`config.mk`:
```
export PLATFORM = asap7
export DESIGN_NAME = mem_stage
export DESIGN_NICKNAME = d
export VERILOG_FILES = /design/src/rtl/mem_stage_pkg.sv /design/src/rtl/mem_lsu_fmt.sv /design/src/rtl/mem_stage.sv
export SDC_FILE = /design/constraint.sdc
export NUM_CORES = 1
export LEC_CHECK = 0
export ABC_AREA = 1
export BUFFER_PORTS_ARGS = -buffer_cell BUFx4_ASAP7_75t_R
export CORE_UTILIZATION = 31
export CORNER = BC
export CTS_BUF_LIST = BUFx8_ASAP7_75t_R BUFx16f_ASAP7_75t_R
export CTS_CLUSTER_SIZE = 40
export DETAILED_ROUTE_END_ITERATION = 10
export GPL_TIMING_DRIVEN = 0
export PLACE_DENSITY = 0.58
export SLEW_MARGIN = 20
export SYNTH_ARGS = -nofsm -noshare
export SYNTH_HDL_FRONTEND = slang
export SYNTH_SLANG_ARGS = --single-unit
```
`constraint.sdc`:
```
# times in ps, capacitances in fF
create_clock -name clk_i -period 230 [get_ports clk_i]
set_input_delay 23 -clock clk_i [delete_from_list [all_inputs] [get_ports clk_i]]
set_output_delay 23 -clock clk_i [all_outputs]
set_load 1 [all_outputs]
```
`src/rtl/mem_stage_pkg.sv`:
```
// Shared definitions for the memory-access stage:
// load/store size encodings, XLEN and FSM state constants.
package mem_stage_pkg;

   localparam int XLEN = 64;

   localparam logic [2:0] LB  = 3'b000;
   localparam logic [2:0] LH  = 3'b001;
   localparam logic [2:0] LW  = 3'b010;
   localparam logic [2:0] LD  = 3'b011;
   localparam logic [2:0] LBU = 3'b100;
   localparam logic [2:0] LHU = 3'b101;
   localparam logic [2:0] LWU = 3'b110;

   localparam logic [2:0] SB = 3'b000;
   localparam logic [2:0] SH = 3'b001;
   localparam logic [2:0] SW = 3'b010;
   localparam logic [2:0] SD = 3'b011;

   typedef logic [0:0] state_t;
   localparam state_t S_IDLE = 1'b0;
   localparam state_t S_RESP = 1'b1;

endpackage

```
`src/rtl/mem_lsu_fmt.sv`:
```
// Combinational load/store formatting: store lane shift and strobes,
// load lane extract with sign/zero extension, and alignment check.
module mem_lsu_fmt
   import mem_stage_pkg::*;
(
   input  logic            access_i,
   input  logic            is_load_i,
   input  logic [2:0]      offs_i,
   input  logic [2:0]      l_mux_i,
   input  logic [2:0]      s_mux_i,
   input  logic [XLEN-1:0] wdata_raw_i,
   input  logic [XLEN-1:0] rdata_i,
   output logic [XLEN-1:0] wdata_o,
   output logic [7:0]      wstrb_o,
   output logic [XLEN-1:0] load_o,
   output logic            misalign_o
);

   logic [1:0]      sz;
   logic            bad;
   logic [2:0]      amask;
   logic [7:0]      strb;
   logic [XLEN-1:0] lane;

   always_comb begin
      sz  = 2'd0;
      bad = 1'b0;
      if (is_load_i) begin
         unique case (l_mux_i)
            LB, LBU: sz = 2'd0;
            LH, LHU: sz = 2'd1;
            LW, LWU: sz = 2'd2;
            LD:      sz = 2'd3;
            default: bad = 1'b1;
         endcase
      end else begin
         unique case (s_mux_i)
            SB:      sz = 2'd0;
            SH:      sz = 2'd1;
            SW:      sz = 2'd2;
            SD:      sz = 2'd3;
            default: bad = 1'b1;
         endcase
      end
   end

   // size-1 as a low-bit mask; sz=3 wraps to 3'b111
   assign amask = (3'b001 << sz) - 3'd1;
   assign misalign_o = access_i & (bad | (|(offs_i & amask)));

   always_comb begin
      unique case (sz)
         2'd0:    strb = 8'h01;
         2'd1:    strb = 8'h03;
         2'd2:    strb = 8'h0F;
         default: strb = 8'hFF;
      endcase
   end

   assign wstrb_o = is_load_i ? 8'h00 : (strb << offs_i);
   assign wdata_o = wdata_raw_i << {offs_i, 3'b000};
   assign lane    = rdata_i >> {offs_i, 3'b000};

   always_comb begin
      unique case (l_mux_i)
         LB:      load_o = {{56{lane[7]}}, lane[7:0]};
         LH:      load_o = {{48{lane[15]}}, lane[15:0]};
         LW:      load_o = {{32{lane[31]}}, lane[31:0]};
         LD:      load_o = lane;
         LBU:     load_o = {56'd0, lane[7:0]};
         LHU:     load_o = {48'd0, lane[15:0]};
         LWU:     load_o = {32'd0, lane[31:0]};
         default: load_o = '0;
      endcase
   end

endmodule

```
`src/rtl/mem_stage.sv`:
```
// Memory-access stage: data-memory req/gnt/rvalid handshake,
// stall generation and write-back value selection.
module mem_stage
   import mem_stage_pkg::*;
(
   input  logic            clk_i,
   input  logic            rst_i,
   input  logic [XLEN-1:0] M_pc_i,
   input  logic [XLEN-1:0] M_alu_result_i,
   input  logic            M_reg_wen_i,
   input  logic            M_reg_mux_i,
   input  logic [4:0]      M_reg_waddr_i,
   input  logic            M_mem_wen_i,
   input  logic [XLEN-1:0] M_mem_wdata_temp_i,
   input  logic [XLEN-1:0] M_mem_addr_i,
   input  logic [2:0]      M_l_mux_i,
   input  logic [2:0]      M_s_mux_i,
   input  logic            M_adv_i,
   output logic            M_stall_o,
   output logic            M_misalign_o,
   output logic            dmem_req_o,
   output logic            dmem_we_o,
   output logic [XLEN-1:0] dmem_addr_o,
   output logic [XLEN-1:0] dmem_wdata_o,
   output logic [7:0]      dmem_wstrb_o,
   input  logic            dmem_gnt_i,
   input  logic            dmem_rvalid_i,
   input  logic [XLEN-1:0] dmem_rdata_i,
   output logic [XLEN-1:0] W_pc_o,
   output logic [XLEN-1:0] W_reg_wdata_o,
   output logic            W_reg_wen_o,
   output logic [4:0]      W_reg_waddr_o
);

   state_t          state_q, state_d;
   logic            served_q, served_d;
   logic [XLEN-1:0] rdata_q, rdata_d;

   logic            access, is_load, is_store, aligned;
   logic            req, done, resp_hit;
   logic [XLEN-1:0] fmt_wdata, load_val, rsel;
   logic [7:0]      fmt_wstrb;

   assign access   = M_reg_mux_i | M_mem_wen_i;
   assign is_load  = M_reg_mux_i;
   assign is_store = M_mem_wen_i & ~M_reg_mux_i;
   assign aligned  = ~M_misalign_o;
   assign resp_hit = (state_q == S_RESP) & dmem_rvalid_i;
   // a response only counts while one is outstanding
   assign rsel     = resp_hit ? dmem_rdata_i : rdata_q;

   mem_lsu_fmt u_fmt (
      .access_i    (access),
      .is_load_i   (is_load),
      .offs_i      (M_mem_addr_i[2:0]),
      .l_mux_i     (M_l_mux_i),
      .s_mux_i     (M_s_mux_i),
      .wdata_raw_i (M_mem_wdata_temp_i),
      .rdata_i     (rsel),
      .wdata_o     (fmt_wdata),
      .wstrb_o     (fmt_wstrb),
      .load_o      (load_val),
      .misalign_o  (M_misalign_o)
   );

   always_comb begin
      state_d = state_q;
      rdata_d = rdata_q;
      req     = 1'b0;
      done    = 1'b0;
      if (state_q == S_IDLE) begin
         req = access & aligned & ~served_q;
         if (req & dmem_gnt_i) begin
            if (is_load) state_d = S_RESP;
            else         done    = 1'b1;
         end
      end else if (dmem_rvalid_i) begin
         rdata_d = dmem_rdata_i;
         done    = 1'b1;
         state_d = S_IDLE;
      end
   end

   always_comb begin
      served_d = served_q;
      if (M_adv_i)   served_d = 1'b0;
      else if (done) served_d = 1'b1;
   end

   always_ff @(posedge clk_i) begin
      if (rst_i) begin
         state_q  <= S_IDLE;
         served_q <= 1'b0;
         rdata_q  <= '0;
      end else begin
         state_q  <= state_d;
         served_q <= served_d;
         rdata_q  <= rdata_d;
      end
   end

   assign M_stall_o    = access & aligned & ~served_q & ~done;
   assign dmem_req_o   = req;
   assign dmem_we_o    = req & is_store;
   assign dmem_addr_o  = req ? {M_mem_addr_i[XLEN-1:3], 3'b000} : '0;
   assign dmem_wdata_o = (req & is_store) ? fmt_wdata : '0;
   assign dmem_wstrb_o = (req & is_store) ? fmt_wstrb : 8'h00;

   assign W_pc_o        = M_pc_i;
   assign W_reg_waddr_o = M_reg_waddr_i;
   assign W_reg_wen_o   = M_reg_wen_i & ~M_misalign_o;
   assign W_reg_wdata_o = is_load ? load_val : M_alu_result_i;

endmodule

```
=== Word-level counts from Yosys, hierarchy flattened ===
Index checks and enable logic that the tools add are counted.

* Output and inout port bits: 274
* Input port bits: 339
* Word-level logic and storage cells: 68
* Register bits after elaboration: 66

* Multiplexer cells: 23
* Bitwise logic cells: 16
* Shift-type cells: 4
* Add/subtract/negate cells: 1
* Reduce and logical (&&, ||, !) cells: 10
* Equality and inequality tests: 11

{| class="wikitable"
|+ Operator list
! operator !! number
|-
| $pmux W64 S7 || 1
|-
| $mux W64 || 4
|-
| $shl A64 B6 Y64 || 1
|-
| $shr A64 B6 Y64 || 1
|-
| $pmux W8 S3 || 1
|-
| $mux W8 || 2
|-
| $eq A3 B2 Y1 const B || 4
|-
| $mux W1 || 12
|-
| $pmux W2 S3 || 2
|-
| $and A1 B1 Y1 || 9
|-
| $eq A3 B3 Y1 const B || 3
|-
| $shl A8 B3 Y8 || 1
|-
| $reduce_or A7 Y1 || 1
|-
| $eq A3 B1 Y1 const B || 2
|-
| $logic_not A3 Y1 || 2
|-
| $reduce_or A2 Y1 || 3
|-
| $not A1 Y1 || 4
|-
| $reduce_or A4 Y1 || 1
|-
| $and A3 B3 Y3 || 1
|-
| $reduce_or A3 Y1 || 1
|-
| $shl A1 B2 Y3 const A || 1
|-
| $sub A3 B1 Y3 const B || 1
|-
| $eq A2 B1 Y1 const B || 1
|-
| $eq A2 B2 Y1 const B || 1
|-
| other kinds (4) || 5
|}

=== Logic depth before layout (Yosys ltp) ===
Gate-level depths: netlist of the first run.

* Depth after elaboration: 18
* Mapped depth: 13
* Depth with buffers taken out: 11

=== Hierarchy ===
From an unflattened synthesis of the first run, not the netlist that was laid out.

* Cells, all modules: 1533
* Area, all modules: 161.240 um^2

{| class="wikitable"
|+ By module, submodules not included
! module !! cells each !! area an instance (um^2) !! sequential area each (um^2) !! instances
|-
| mem_lsu_fmt || 847 || 82.071 || 0.000 || 1
|-
| mem_stage || 686 || 79.169 || 19.246 || 1
|}

=== Least setup slack after synthesis of the first run ===
OpenSTA, ideal clock, no wires.

* Kind: register to output
* Start point: register state_q
* End point: output port W_reg_wdata_o[17]
* Stages on the path, launching flop included: 13
* Required time: 207.0 ps
* Slack: -4.6 ps
* Data arrival time: 211.6 ps
* Path buffers: 3
* Cell sequence: DFFHQNx1 > BUFx12f > INVx4 > BUFx12f > NAND3x1 > AOI21x1 > OAI21x1 > AOI21x1 > OAI21x1 > NAND2x2 > NAND2x2 > BUFx12f > OAI21x1

* Longest elaborated chain between the ends: 5

{| class="wikitable"
|+ Ends and longest elaborated chain
! what !! line !! text
|-
| from (decl) || mem_stage.sv:35 || <nowiki>state_t state_q, state_d;</nowiki>
|-
| from (signal assigned) || mem_stage.sv:96 || <nowiki>state_q <= state_d;</nowiki>
|-
| $and A1 B1 Y1 || mem_stage.sv:48 || <nowiki>assign resp_hit = (state_q == S_RESP) & dmem_rvalid_i;</nowiki>
|-
| $mux W64 || mem_stage.sv:50 || <nowiki>assign rsel = resp_hit ? dmem_rdata_i : rdata_q;</nowiki>
|-
| $shr A64 B6 Y64 || mem_lsu_fmt.sv:62 || <nowiki>assign lane = rdata_i >> {offs_i, 3'b000};</nowiki>
|-
| $pmux W64 S7 || mem_lsu_fmt.sv:65 || <nowiki>unique case (l_mux_i)</nowiki>
|-
| $mux W64 || mem_stage.sv:112 || <nowiki>assign W_reg_wdata_o = is_load ? load_val : M_alu_result_i;</nowiki>
|-
| to (decl) || mem_stage.sv:30 || <nowiki>output logic [XLEN-1:0] W_reg_wdata_o,</nowiki>
|}

No other way between the ends.

=== Worst setup path in the final report of the first run ===
* Start point: register state_q
* End point: output port W_reg_wdata_o[36]

The elaborated chain is that of the path after synthesis.

==> impl_summary.txt, run 1 <==
----------------------------------------------------
[Run status]
  Run status ... complete, but fails checks
  Violated checks ... negative setup slack

[Global routing]
  Global-route congestion overflow total ... 0
  Pin count of the biggest net entering global routing ... 13
  Overall routing resource usage ... 14.2%
  Global-route wire length before repair ... 9.59 mm
  Number of global-route vias before repair ... 14.9k

[STA]
  Setup repair after global routing missed its margin ... yes
  Setup total negative slack ... -7688 ps
  Number of hold-slack violations in the final timing report ... 0
  Worst clock skew on the final layout ... 3.26 ps
  Period minus WS final ... 314 ps
  Worst Tran Pin Value ... 63.0 ps
  Final max-slew violation count ... 0
  Upper clock frequency limit ... 3.18 GHz
  Worst Slack Setup Final ... -84.2 ps
  Max transition margin ... 80.3%
  Number of failing setup endpoints in the final timing report ... 138
  Period Utilization, post-route ... 137%

[Drt]
  Number of vias per cell after detailed routing ... 7.52
  Sum of routed wire length over all layers ... 7.09 mm
  M2 routed wirelength after detailed routing ... 2.41 mm
  M4 WL post-DR ... 931 microns
  DR iter-0 viols ... 225
  Routed length on M3 ... 3.12 mm
  Antenna Nets Post-Route ... 0
  DRC viols ... 0
  Total via count in the routed design ... 16.3k
  WL per Instance ... 3.27 microns
  Router iterations before antenna repair ... 4

[Synth]
  Yosys warnings ... 1
  Main area contributors after synthesis ... DFFHQNx1_ASAP7_75t_R (13%), AOI21x1_ASAP7_75t_R (12%), AND2x2_ASAP7_75t_R (9.5%), NOR2x1_ASAP7_75t_R (9.5%), OAI21x1_ASAP7_75t_R (9.1%)
  Sequential area share after synthesis ... 13.1%
  Most instantiated flip-flop cell in the synthesis netlist ... DFFHQNx1_ASAP7_75t_R
  Leading area contributor after synthesis ... DFFHQNx1_ASAP7_75t_R
  Number of distinct library cells after synthesis ... 35
  Number of instances in the synthesized netlist ... 1383
  Mean post-synth cell area ... 0.106 sq um
  Proportion of synthesized flip-flops having asynchronous set or reset ... 0%
  Total of flip-flops plus latches after synthesis ... 66
  Post-Syn Area ... 147 sq um
  Proportion of netlist area held by the largest area contributor ... 13.1%

[Place]
  Number of instances in the placed design ... 2082
  Placement-stage cell area ... 206 sq um
  Number of buffers inserted by port buffering ... 537
  Final estimated routing congestion in global placement ... 0.639
  Placement-stage worst setup slack ... -65.4 ps
  HPWL after detailed placement ... 5.84 mm

[Finish]
  Diodes inserted ... 0
  Area added between synthesis and finish ... 54.0%
  Number of filler cells placed in the layout ... 2675
  Highest-count cells in the layout ignoring fill and taps ... BUFx4_ASAP7_75t_R (457), AND2x2_ASAP7_75t_R (148), AOI21x1_ASAP7_75t_R (148), NOR2x1_ASAP7_75t_R (147), BUFx2_ASAP7_75t_R (142)
  Fraction of layout instances using a drive strength above 1 ... 55.7%
  Design area ... 226 sq um
  Number of standard cells in the layout, taps in and fillers out ... 2170
  Final-stage net count ... 2344
  Most common cell after layout, fill and taps aside ... BUFx4_ASAP7_75t_R

[Critical path]
  Critical path type ... reg -> out
  Worst-path fanout max ... 8
  Kind of end point of the critical path ... primary output
  Arrival time of the worst setup path ... 291 ps
  Data required time of the critical path ... 207 ps
  Startpoint types ... flop

[Clock tree]
  Largest buffer count on any clock path ... 2
  Number of sinks on the clock net ... 66
  Number of buffers created by CTS ... 9
  Level count of the clock H-tree ... 3
  Clock-pin slew of the registers on the worst-case setup and hold paths ... 13 ps
  TritonCTS clock tree ... built
  Clock network latency to the later pin of the worst-skew pair ... 43 ps
  Clock tree root driver cell ... BUFx8_ASAP7_75t_R

[Floorplanning]
  Die height ... 23.8 microns
  Floorplan Core Area ... 469 sq um
  Num rows ... 80
  Width of the die ... 23.8 microns
  Top-Level Pins ... 613
  Die ar. ... 564 sq um
  Starting density of the core ... 31.3%

[Pwr]
  P_leak ... 0.166 uW
  Worst ir drop on vdd ... 3.70 mV
  Power density over the cells ... 8690 nW/um^2
  Sum of internal, switching and leakage power ... 1960 uW

[Flow run]
  Max-capacitance violation count ... 0

[Min path]
  Worst hold-check path type ... in -> reg

----------------------------------------------------
final cells by class:
| cell class | instances | area, sq um | area share [%] |
|---|---|---|---|
| multi-input combinational | 1073 | 113 | 50.0 |
| timing repair buffer | 609 | 65.5 | 29.0 |
| sequential | 66 | 19.2 | 8.52 |
| buffer | 196 | 18.7 | 8.30 |
| tap | 160 | 4.67 | 2.07 |
| inverter | 47 | 2.38 | 1.05 |
| clock buffer | 10 | 1.90 | 0.839 |
| clock inverter | 6 | 0.467 | 0.207 |
| tie | 3 | 0.131 | 0.0581 |
logic make-up (layout without fill, tap and decap cells):
group | count (synthesis) | in the layout | share of synthesized area [%]
AND/OR/NAND/NOR | 590 | 590 | 37.4
buffers and inverters | 243 | 868 | 12.4
flip-flops | 66 | 66 | 13.1
AO/OA/AOI/OAI | 483 | 483 | 37.0
other | 1 | 3 | 0.0298
critical path, stage by stage (launching register included):
cell and delay (ps):
DFFHQNx1_ASAP7_75t_R 39, BUFx12_ASAP7_75t_R 21, INVx8_ASAP7_75t_R 6, BUFx12f_ASAP7_75t_R 15, AO21x1_ASAP7_75t_R 21, NAND2x1_ASAP7_75t_R 14, AOI21x1_ASAP7_75t_R 9, AOI21x1_ASAP7_75t_R 16
OAI21x1_ASAP7_75t_R 13, NAND2x2_ASAP7_75t_R 17, NOR2x2_ASAP7_75t_R 22, BUFx6f_ASAP7_75t_R 21, AOI21x1_ASAP7_75t_R 11, BUFx4f_ASAP7_75t_R 14
synth_stat cells (7+ instances only):
cell / n
AND2x2_ASAP7_75t_R: 160
AND3x1_ASAP7_75t_R: 92
AO21x1_ASAP7_75t_R: 115
AO221x1_ASAP7_75t_R: 10
AO22x1_ASAP7_75t_R: 18
AOI21x1_ASAP7_75t_R: 148
AOI221x1_ASAP7_75t_R: 7
AOI22x1_ASAP7_75t_R: 14
BUFx2_ASAP7_75t_R: 168
BUFx3_ASAP7_75t_R: 13
DFFHQNx1_ASAP7_75t_R: 66
INVx1_ASAP7_75t_R: 43
NAND2x1_ASAP7_75t_R: 129
NAND2x2_ASAP7_75t_R: 10
NAND3x1_ASAP7_75t_R: 9
NOR2x1_ASAP7_75t_R: 159
NOR2x2_ASAP7_75t_R: 18
OA21x2_ASAP7_75t_R: 38
OAI21x1_ASAP7_75t_R: 115
power by group:
group	internal, uW	switching (uW)	total, uW
combinational	580	510	1090
sequential	444	2.62	447
clock	230	196	425
total	1250	709	1960
what timing repair did:
item                       in CTS  in global routing
pin swaps                      37                 68
resized for setup             107                212
setup buffers                  11                 40
hold buffers                    0                  0
cloned                          7                 14
setup endpoints to repair     200                196
worst paths after layout:
path	to	cells after the start	slack, ps	start
setup reg to reg	rdata_q[3]	9	24	state_q
hold reg to reg	served_q	1	38	served_q
setup / recovery	W_reg_wdata_o[36]	13	-84	state_q
hold / removal	served_q	3	1	M_adv_i
layer usage:
metal	vias up	global-route usage [%]	share of wire [%]
M7	-	0	0
M6	0	0	0
M5	2	7.08	8.9
M4	459	6.04	13
M3	1522	26.9	44
M2	8500	30.1	34
M1	5826	-	-
state kept, by name (all words and copies together), names as in the netlist:
register  count
rdata_q      64
served_q      1
state_q       1
metrics by stage:
step	hold slack, ps	utilization (%)
2_1_floorplan	30.0	-
3_5_place_dp	37.9	44.0
3_3_place_gp	37.8	44.0
5_1_grt	2.00	48.2
4_1_cts	1.64	45.5
6_report	1.10	48.2
No activity file was read; power rests on OpenSTA's default activity.
==> inputs of run 2 (changes only) <==
Settings changed: CORE_UTILIZATION 31 to 25, PLACE_DENSITY 0.58 to 0.49.
==> impl_summary.txt, run 2 (synthesis gave the netlist of run 1 again) <==
----------------------------------------------------
[Global routing]
  M2 Track Usage GR ... 28.1% (was 30.1%)
  Number of global-route vias before repair ... 14.9k (about the same)
  Global-route congestion overflow total ... 0 (unchanged)
  Global routing's busiest layer ... M2 (unchanged)
  Global-route wire length before repair ... 10.6 mm (was 9.59 mm)
  Overall routing resource usage ... 13.1% (was 14.2%)
  M4 track demand over resource ... 5.89% (was 6.04%)
  Pin count of the biggest net entering global routing ... 13 (unchanged)
  M3 Resource Use GR ... 25.4% (was 26.9%)

[Flow run]
  Max-capacitance violation count ... 0 (unchanged)

[Critical path]
  CP dominant cell by count ... OAI21x1_ASAP7_75t_R (was AOI21x1_ASAP7_75t_R)
  Worst-path fanout max ... 7 (was 8)
  Setup slack on the worst flop-to-flop path ... 13 ps (was 24 ps)
  Capturing point of the worst reg2reg path ... state_q (was rdata_q[3])
  Total buffers and inverters traversed by the critical path ... 5 (unchanged)
  Worst path depth ... 13 (unchanged)
  Critical Path End ... W_reg_wdata_o[19] (was W_reg_wdata_o[36])
  Startpoint types ... flop (unchanged)
  Launching instance or port of the critical path ... state_q (unchanged)
  Critical path type ... reg -> out (unchanged)
  Cell depth of the worst flop-to-flop path ... 11 (was 9)
  Startpoint of the worst-slack reg-to-reg timing path ... state_q (unchanged)
  Largest incremental delay on the critical path ... 38 ps (was 39 ps)
  Master of the slowest instance on the critical path ... DFFHQNx1_ASAP7_75t_R (unchanged)
  Sequence of cells on the critical path ... BUFx12, BUFx4f, OAI21x1, AOI21x1, OAI21x1, AOI21x1, OAI21x1, NAND2x2, NAND2x2, BUFx6f, BUFx12f, OAI21x1, BUFx4f (was BUFx12, INVx8, BUFx12f, AO21x1, NAND2x1, AOI21x1, AOI21x1, OAI21x1, NAND2x2, NOR2x2, BUFx6f, AOI21x1, BUFx4f)
  Arrival time of the worst setup path ... 289 ps (was 291 ps)
  Kind of end point of the critical path ... primary output (unchanged)
  Cell family with the largest share of critical-path delay ... compound AO/OA/AOI/OAI gates (was buffers and inverters)
  Data required time of the critical path ... 207 ps (about the same)

[Place]
  Placement-stage cell area ... 207 sq um (was 206 sq um)
  HPWL after detailed placement ... 6.41 mm (was 5.84 mm)
  Placement-stage worst setup slack ... -52.7 ps (was -65.4 ps)
  Number of buffers inserted by port buffering ... 537 (unchanged)
  Final estimated routing congestion in global placement ... 0.619 (was 0.639)

[Clock tree]
  Clock network latency to the later pin of the worst-skew pair ... 42 ps (was 43 ps)
  Clock-pin slew of the registers on the worst-case setup and hold paths ... 14 ps (was 13 ps)
  Number of buffers created by CTS ... 9 (unchanged)
  TritonCTS clock tree ... built (unchanged)
  Largest buffer count on any clock path ... 2 (unchanged)
  Number of sinks on the clock net ... 66 (unchanged)
  Number of buffers inserted by hold repair at cts ... 0 (unchanged)
  Level count of the clock H-tree ... 3 (unchanged)
  Clock tree root driver cell ... BUFx8_ASAP7_75t_R (unchanged)

[STA]
  Setup repair after global routing missed its margin ... yes (unchanged)
  Worst Slack Setup Final ... -82.0 ps (was -84.2 ps)
  Number of hold-slack violations in the final timing report ... 0 (unchanged)
  Period Utilization, post-route ... 136% (was 137%)
  Period minus WS final ... 312 ps (was 314 ps)
  Worst clock skew on the final layout ... 2.29 ps (was 3.26 ps)
  Number of failing setup endpoints in the final timing report ... 138 (unchanged)
  Final max-slew violation count ... 0 (unchanged)
  Max transition margin ... 78.9% (was 80.3%)
  Upper clock frequency limit ... 3.21 GHz (was 3.18 GHz)
  Worst Tran Pin Value ... 67.6 ps (was 63.0 ps)

[Floorplanning]
  Starting density of the core ... 25.2% (was 31.3%)
  Num rows ... 89 (was 80)
  Die ar. ... 688 sq um (was 564 sq um)
  Top-Level Pins ... 613 (unchanged)
  Die height ... 26.2 microns (was 23.8 microns)
  Floorplan Core Area ... 581 sq um (was 469 sq um)
  Width of the die ... 26.2 microns (was 23.8 microns)

[Drt]
  WL per Instance ... 3.59 microns (was 3.27 microns)
  Antenna Nets Post-Route ... 0 (unchanged)
  DRC viols ... 0 (unchanged)
  Router iterations before antenna repair ... 4 (unchanged)
  DR iter-0 viols ... 236 (was 225)
  Sum of routed wire length over all layers ... 7.83 mm (was 7.09 mm)
  Number of vias per cell after detailed routing ... 7.49 (was 7.52)
  Total via count in the routed design ... 16.3k (about the same)

[Finish]
  Design area ... 225 sq um (was 226 sq um)
  Number of filler cells placed in the layout ... 3115 (was 2675)
  Final-stage net count ... 2338 (was 2344)
  Flip-flop count of the largest register after layout ... 64 (unchanged)
  Biggest regs ... rdata_q: 64 flops, served_q: 1 flops, state_q: 1 flops (unchanged)
  Largest Register ... rdata_q (unchanged)
  Diodes inserted ... 0 (unchanged)
  Fraction of layout instances using a drive strength above 1 ... 55.8% (was 55.7%)
  Area added between synthesis and finish ... 53.3% (was 54.0%)
  Most common cell after layout, fill and taps aside ... BUFx4_ASAP7_75t_R (unchanged)
  Highest-count cells in the layout ignoring fill and taps ... BUFx4_ASAP7_75t_R (475), AND2x2_ASAP7_75t_R (153), NOR2x1_ASAP7_75t_R (152), AOI21x1_ASAP7_75t_R (148), BUFx2_ASAP7_75t_R (145) (was BUFx4_ASAP7_75t_R (457), AND2x2_ASAP7_75t_R (148), AOI21x1_ASAP7_75t_R (148), NOR2x1_ASAP7_75t_R (147), BUFx2_ASAP7_75t_R (142))

[Run status]
  Run status ... complete, but fails checks (unchanged)
  Violated checks ... negative setup slack (unchanged)

[Min path]
  Worst hold-check path type ... in -> reg (unchanged)

[Pwr]
  P_leak ... 0.166 uW (about the same)
  Power density over the cells ... 8650 nW/um^2 (was 8690 nW/um^2)
  Worst ir drop on vdd ... 3.65 mV (was 3.70 mV)
  Sum of internal, switching and leakage power ... 1950 uW (was 1960 uW)

----------------------------------------------------
run 2: worst min-delay path by stage:
stage | depth (start not counted) | startpoint | end | slack, ps
floorplan | 2 | M_adv_i | served_q | 30
global placement | 1 | served_q | served_q | 38
detailed placement | 1 | served_q | served_q | 38
CTS | 3 | dmem_rdata_i[7] | rdata_q[7] | 4
global route | 3 | dmem_rdata_i[7] | rdata_q[7] | 2
finish | 3 | M_adv_i | served_q | 4
run 2: metrics by stage:
| step | cells | utilization (%) | TNS, ps | hold WS [ps] |
|---|---|---|---|---|
| 4_1_cts | 2156 | 37.6 | -8835 | 4.43 |
| 5_1_grt | 2182 | 38.7 | -10489 | 1.69 |
| 3_5_place_dp | 2100 | 35.6 | -7288 | 38.5 |
| 2_1_floorplan | 1385 | - | -72.8 | 30.0 |
| 6_report | 2182 | 38.7 | -9056 | 3.60 |
| 3_3_place_gp | 2100 | 35.6 | -7174 | 37.8 |
run 2: layout make-up:
| cell class | instances | area (sq um) | share of cell area, % |
|---|---|---|---|
| Sequential cell | 66 | 19.2 | 8.56 |
| Tie cell | 3 | 0.131 | 0.0583 |
| Multi-Input combinational cell | 1073 | 112 | 50.0 |
| Timing Repair Buffer | 603 | 63.6 | 28.3 |
| Buffer | 196 | 19.7 | 8.77 |
| Tap cell | 178 | 5.19 | 2.31 |
| Inverter | 47 | 2.30 | 1.02 |
| Clock inverter | 6 | 0.496 | 0.220 |
| Clock buffer | 10 | 1.75 | 0.778 |
run 2: worst reg2reg max path, delay by kind of cell (launching register included):
family	cells	stage delay (ps)
simple gates	2	22
flops	1	39
buf+inv	7	112
compound gates	2	37
run 2: power breakdown:
| group | internal [uW] | leakage (uW) | switching, uW |
|---|---|---|---|
| combinational | 573 | 0.153 | 517 |
| clock | 211 | 0.00188 | 197 |
| sequential | 444 | 0.0109 | 2.62 |
run 2: per-layer routing:
metal / routed length (microns) / vias up
M1: - / 5814
M2: 2920 / 8791
M3: 3560 / 1371
M4: 899 / 362
M5: 450 / 0
M6: 0 / 0
M7: 0 / -
run 2: what timing repair did:
action                     4_1_cts  5_1_grt
setup buffers                   28       23
hold endpoints to repair         0        0
gates cloned                    12        5
resized for setup              170      108
setup endpoints to repair      200      199
pin swaps                       64       72
